--- src/rtl/bcd_updown_counter.sv ---
`default_nettype none
// ============================================================================
//  Module   : bcd_updown_counter
//  Function : DIGITS-digit cascaded BCD up/down counter with clear, clamped
//             load, terminal-count flag and registered wrap carry pulse.
//             Define BCD_UPDOWN_COUNTER_SATURATE_EN to saturate at the limits.
//  Revision : 1.0 - initial release
// ============================================================================
module bcd_updown_counter #(
   parameter int DIGITS = 4
) (
   input  logic                  Clk_In,
   input  logic                  Reset_In,
   input  logic                  Clear_In,
   input  logic                  Load_In,
   input  logic [4*DIGITS-1:0]   Load_Value_In,
   input  logic                  Enable_In,
   input  logic                  Up_Downb_In,
   output logic [4*DIGITS-1:0]   Count_Out,
   output logic                  Terminal_Out,
   output logic                  Carry_Out
);

   localparam logic [3:0] c_NINE = 4'd9;

   logic [4*DIGITS-1:0] r_count;
   logic                r_carry;
   logic [4*DIGITS-1:0] w_next;
   logic [4*DIGITS-1:0] w_load;
   logic [DIGITS-1:0]   w_is9;
   logic [DIGITS-1:0]   w_is0;
   logic [DIGITS:0]     w_run9;
   logic [DIGITS:0]     w_run0;
   logic                w_terminal;

   assign w_run9[0] = 1'b1;
   assign w_run0[0] = 1'b1;

   // w_run9[k]/w_run0[k]: every digit below k is 9 / 0, i.e. digit k steps.
   genvar k;
   generate
      for (k = 0; k < DIGITS; k++) begin : g_digit
         logic [3:0] w_cur;
         logic [3:0] w_ldv;
         logic       w_step;

         assign w_cur          = r_count[4*k +: 4];
         assign w_ldv          = Load_Value_In[4*k +: 4];
         assign w_is9[k]       = (w_cur == c_NINE);
         assign w_is0[k]       = (w_cur == 4'd0);
         assign w_run9[k+1]    = w_run9[k] & w_is9[k];
         assign w_run0[k+1]    = w_run0[k] & w_is0[k];
         assign w_step         = Up_Downb_In ? w_run9[k] : w_run0[k];
         assign w_load[4*k +: 4] = (w_ldv > c_NINE) ? c_NINE : w_ldv;

         always_comb begin
            w_next[4*k +: 4] = w_cur;
            if (w_step) begin
               if (Up_Downb_In)
                  w_next[4*k +: 4] = w_is9[k] ? 4'd0 : (w_cur + 4'd1);
               else
                  w_next[4*k +: 4] = w_is0[k] ? c_NINE : (w_cur - 4'd1);
            end
         end
      end
   endgenerate

   assign w_terminal = Up_Downb_In ? w_run9[DIGITS] : w_run0[DIGITS];

   always_ff @(posedge Clk_In or posedge Reset_In) begin
      if (Reset_In) begin
         r_count <= '0;
         r_carry <= 1'b0;
      end else if (Clear_In) begin
         r_count <= '0;
         r_carry <= 1'b0;
      end else if (Load_In) begin
         r_count <= w_load;
         r_carry <= 1'b0;
      end else if (Enable_In) begin
         // At the terminal count an enabled step is either a wrap or a blocked step.
         r_carry <= w_terminal;
`ifdef BCD_UPDOWN_COUNTER_SATURATE_EN
         if (!w_terminal)
            r_count <= w_next;
`else
         r_count <= w_next;
`endif
      end else begin
         r_carry <= 1'b0;
      end
   end

   assign Count_Out    = r_count;
   assign Carry_Out    = r_carry;
   assign Terminal_Out = w_terminal;

endmodule
`default_nettype wire

--- config.mk ---
export PLATFORM = asap7
export DESIGN_NAME = bcd_updown_counter
export DESIGN_NICKNAME = d
export VERILOG_FILES = /design/src/rtl/bcd_updown_counter.sv
export SDC_FILE = /design/constraint.sdc
export NUM_CORES = 1
export LEC_CHECK = 0
export CORE_AREA = 1 1 7.8 8
export CORNER = TC
export DETAILED_ROUTE_END_ITERATION = 10
export DIE_AREA = 0 0 8.8 9
export DONT_BUFFER_PORTS = 1
export PLACE_DENSITY = 0.79
export REMOVE_ABC_BUFFERS = 1
export SYNTH_ARGS = -nofsm -noshare
export SYNTH_HDL_FRONTEND = slang
export SYNTH_SLANG_ARGS = --single-unit
--- constraint.sdc ---
# times in ps, capacitances in fF
create_clock -name Clk_In -period 770 [get_ports Clk_In]
set_input_delay 0 -clock Clk_In [delete_from_list [all_inputs] [get_ports Clk_In]]
set_output_delay 0 -clock Clk_In [all_outputs]
set_load 0.5 [all_outputs]
==> results.py <==
metrics = {
    "run_status": {
        "run_status": "complete, no violations",
    },
    "cts": {
        "cts_tree": "done",
        "cts_setup_buffers": 0,
        "cts_repair_resize_count": 0,
        "cts-buffers-inserted": 3,
        "clk_latency_ps": 47,
        "cts-hold-fix-buffers": 37,
        "cts_max_path_bufs": 2,
        "tritoncts_num_sinks": 17,
        "clock_tree.root_cell": "BUFx2_ASAP7_75t_R",
        "clkSlewWorstSetupHoldPaths_ps": 35,
        "htreeDepth": 1,
    },
    "timing": {
        "timing.fmax_ghz": 3.01,
        "timing.final.setup_violations": 0,
        "finalHoldViolations": 0,
        "timing.final.crit_share_pct": 43.2,
        "rsz0062_at_grt": "false",
        "timing.final.max_slew_violations": 0,
        "clock_period_minus_worst_slack_ps": 333,
        "layout_skew_ps": 4.78,
        "setup_tns_after_final_layout_ps": 0,
        "timing.max_slew.rel_slack_pct": 60.0,
        "tightest_slew_ps": 128,
    },
    "critical_path": {
        "worstPathRequired_ps": 801,
        "timing.critical_path.to": "Carry_Out$_DFF_PP0_",
        "crit_arrival_ps": 364,
        "critical_path.startpoint": "Count_Out[8]$_DFFE_PP0P_",
        "worst-setup-path-type": "flip-flop to flip-flop",
        "critPathCaptureType": "flip-flop",
        "worstReg2RegStart": "Count_Out[8]$_DFFE_PP0P_",
        "r2r_end": "Carry_Out$_DFF_PP0_",
        "cp_max_fo": 9,
        "worst-r2r-cell-count": 7,
        "worst_setup_path_start_kind": "flip-flop",
        "setup.reg_to_reg.worst_slack_ps": 437,
    },
    "floorplanning": {
        "row_count": 25,
        "die_height_um": 9,
        "die_width_um": 8.80,
        "start_util_pct": 58.8,
        "core-area_um2": 45.6,
        "io_pins": 40,
        "die_area_um2": 79.2,
    },
    "grt": {
        "grt_start_max_net_pins": 25,
        "globalRouteOverflowTotal": 0,
        "grt_first_pass_wirelength_um": 957,
        "total_global_routing_track_utilization_pct": 9.35,
        "via_count_of_the_first_global_routing_pass": 2119,
    },
    "route": {
        "drt-total-wl_um": 600,
        "via_per_inst": 7.38,
        "dr_total_vias": 2370,
        "detail_route.iter0.violations": 78,
        "wl_per_cell_um": 1.87,
        "residual_drc": 0,
        "final_antenna_net_count": 0,
        "first_pass_iters": 4,
    },
    "synth": {
        "ys.warnings.count": 1,
        "syn-instance-count": 234,
        "synth.cell_area_um2": 26.8,
        "share_of_the_yosys_chip_area_belonging_to_registers_pct": 24.0,
        "post_syn_area_per_cell_um2": 0.115,
        "count_of_unique_library_cells_instantiated_by_yosys": 33,
        "ys_seq_elements": 17,
    },
    "placement": {
        "place.detailed.hpwl_um": 411,
        "gp_routability_congestion": 0.528,
        "port_buffers": 0,
    },
    "finish": {
        "multiInputGateArea_um2": 17.2,
        "area_delta_synth_final_pct": 13.4,
        "layout.filler_cells": 260,
        "layout-drive-gt1-share_pct": 39.9,
        "layout.nets": 294,
        "finalCoreUtilization_pct": 66.7,
        "ff_latch_area_um2": 6.44,
        "antennaDiodeCount": 0,
    },
    "pwr": {
        "powerDensity_nw_per_um2": 2650,
        "vdd_drop_max_v": 0.000669,
        "power_leakage_nw": 22.1,
    },
    "job": {
        "maxCapViolCount": 0,
    },
    "worst_hold_path": {
        "hold_class": "input pin to flip-flop",
        "worst_hold_path.num_cells": 4,
    },
}
-- routing by layer --
metal  global-route usage [%]  vias up  wire length, µm
M7                          0        -                0
M6                          0        0                0
M5                       1.80        0               19
M4                       3.75       23               87
M3                       20.4      180              297
M2                       19.2     1274              195
M1                          -      893                -
-- sequential cells by signal, summed over array words and instances, names as in the netlist --
name / flops
Carry_Out: 1
Count_Out: 16
-- worst min path at each step --
stage	start	end	slack (ps)
4_1_cts	Load_Value_In[7]	Count_Out[5]$_DFFE_PP0P_	0.8
2_1_floorplan	Clear_In	Count_Out[3]$_DFFE_PP0P_	-3
6_report	Load_Value_In[7]	Count_Out[4]$_DFFE_PP0P_	4
5_1_grt	Load_Value_In[7]	Count_Out[4]$_DFFE_PP0P_	1
3_5_place_dp	Clear_In	Count_Out[3]$_DFFE_PP0P_	-0.6
3_3_place_gp	Clear_In	Count_Out[3]$_DFFE_PP0P_	-0.7
-- report_power, final --
part	switching, mW	leakage [nW]	internal [mW]
clock network	0.00923	0.512	0.00945
registers	0.00595	2.67	0.0207
logic	0.0161	18.9	0.0191
-- worst max-delay path: stages, from the launching register on --
cell and delay [ps]:
DFFASRHQNx1_ASAP7_75t_R 101, INVx3_ASAP7_75t_R 26, AND5x1_ASAP7_75t_R 45, AND5x1_ASAP7_75t_R 44, AND3x1_ASAP7_75t_R 25, OA211x2_ASAP7_75t_R 28
AND3x2_ASAP7_75t_R 28, BUFx2_ASAP7_75t_R 18
-- cells in the final DEF, fill, tap and decap left out, drive strengths merged, types with 11 or more instances in the layout --
cell / Yosys / final
INV: 27 / 27
NOR2: 11 / 11
OA211: 14 / 14
TIEHI: 1 / 17
OR3: 11 / 11
BUF: 22 / 43
AND2: 14 / 14
OA21: 16 / 16
DFFASRHQN: 17 / 17
NAND2: 12 / 12
AO21: 23 / 23
-- final cells by class --
type / count / share of cell area, %
clock buffer: 4 / 1.39
inverter: 27 / 4.22
multi-input combinational: 167 / 56.6
sequential: 17 / 21.2
tap: 50 / 4.80
tie: 17 / 2.45
timing repair buffer: 39 / 9.35
-- per-stage QoR --
stage | power (mW) | worst slack (ps) | hold slack, ps | area (µm²) | cells
CTS | 0.0801 | 441 | 0.836 | 30.3 | 319
floorplan | 0.0539 | 478 | -3.08 | 25.7 | 228
detailed placement | 0.0573 | 465 | -0.570 | 27.1 | 278
global placement | 0.0572 | 468 | -0.700 | 27.1 | 278
global route | 0.0834 | 432 | 1.22 | 30.4 | 321
finish | 0.0806 | 437 | 3.62 | 30.4 | 321
-- cells by family (layout without fill, tap and decap cells) --
group	Yosys count	count (layout)	share of synthesized area, %
other	1	17	0.163
flip-flops	17	17	24.0
AND/OR/NAND/NOR	84	84	29.2
buffers and inverters	49	70	11.6
XOR/XNOR	7	7	4.19
AO/OA/AOI/OAI	76	76	30.8
-- cell usage after synthesis, drive strengths merged --
cell type | count | area share (%)
AO31 | 1 | 0.87
OR3 | 11 | 3.6
AO22 | 1 | 0.49
OR5 | 1 | 0.44
AO32 | 7 | 3.0
OA21 | 16 | 6.1
NAND2 | 12 | 3.9
AND3 | 10 | 3.3
XNOR2 | 7 | 4.2
OR2 | 5 | 1.6
AOI211 | 1 | 0.65
TIEHI | 1 | 0.16
OA211 | 14 | 6.1
DFFASRHQN | 17 | 24
INV | 27 | 4.8
OR4 | 8 | 3.0
BUF | 22 | 6.8
AOI21 | 4 | 1.7
AO33 | 1 | 0.54
AND2 | 14 | 4.8
NOR2 | 11 | 3.6
AND4 | 7 | 2.7
AO21 | 23 | 7.5
OAI21 | 5 | 2.2
AO221 | 3 | 1.6
AND5 | 5 | 2.2
Power figures use the tool's default switching activity.
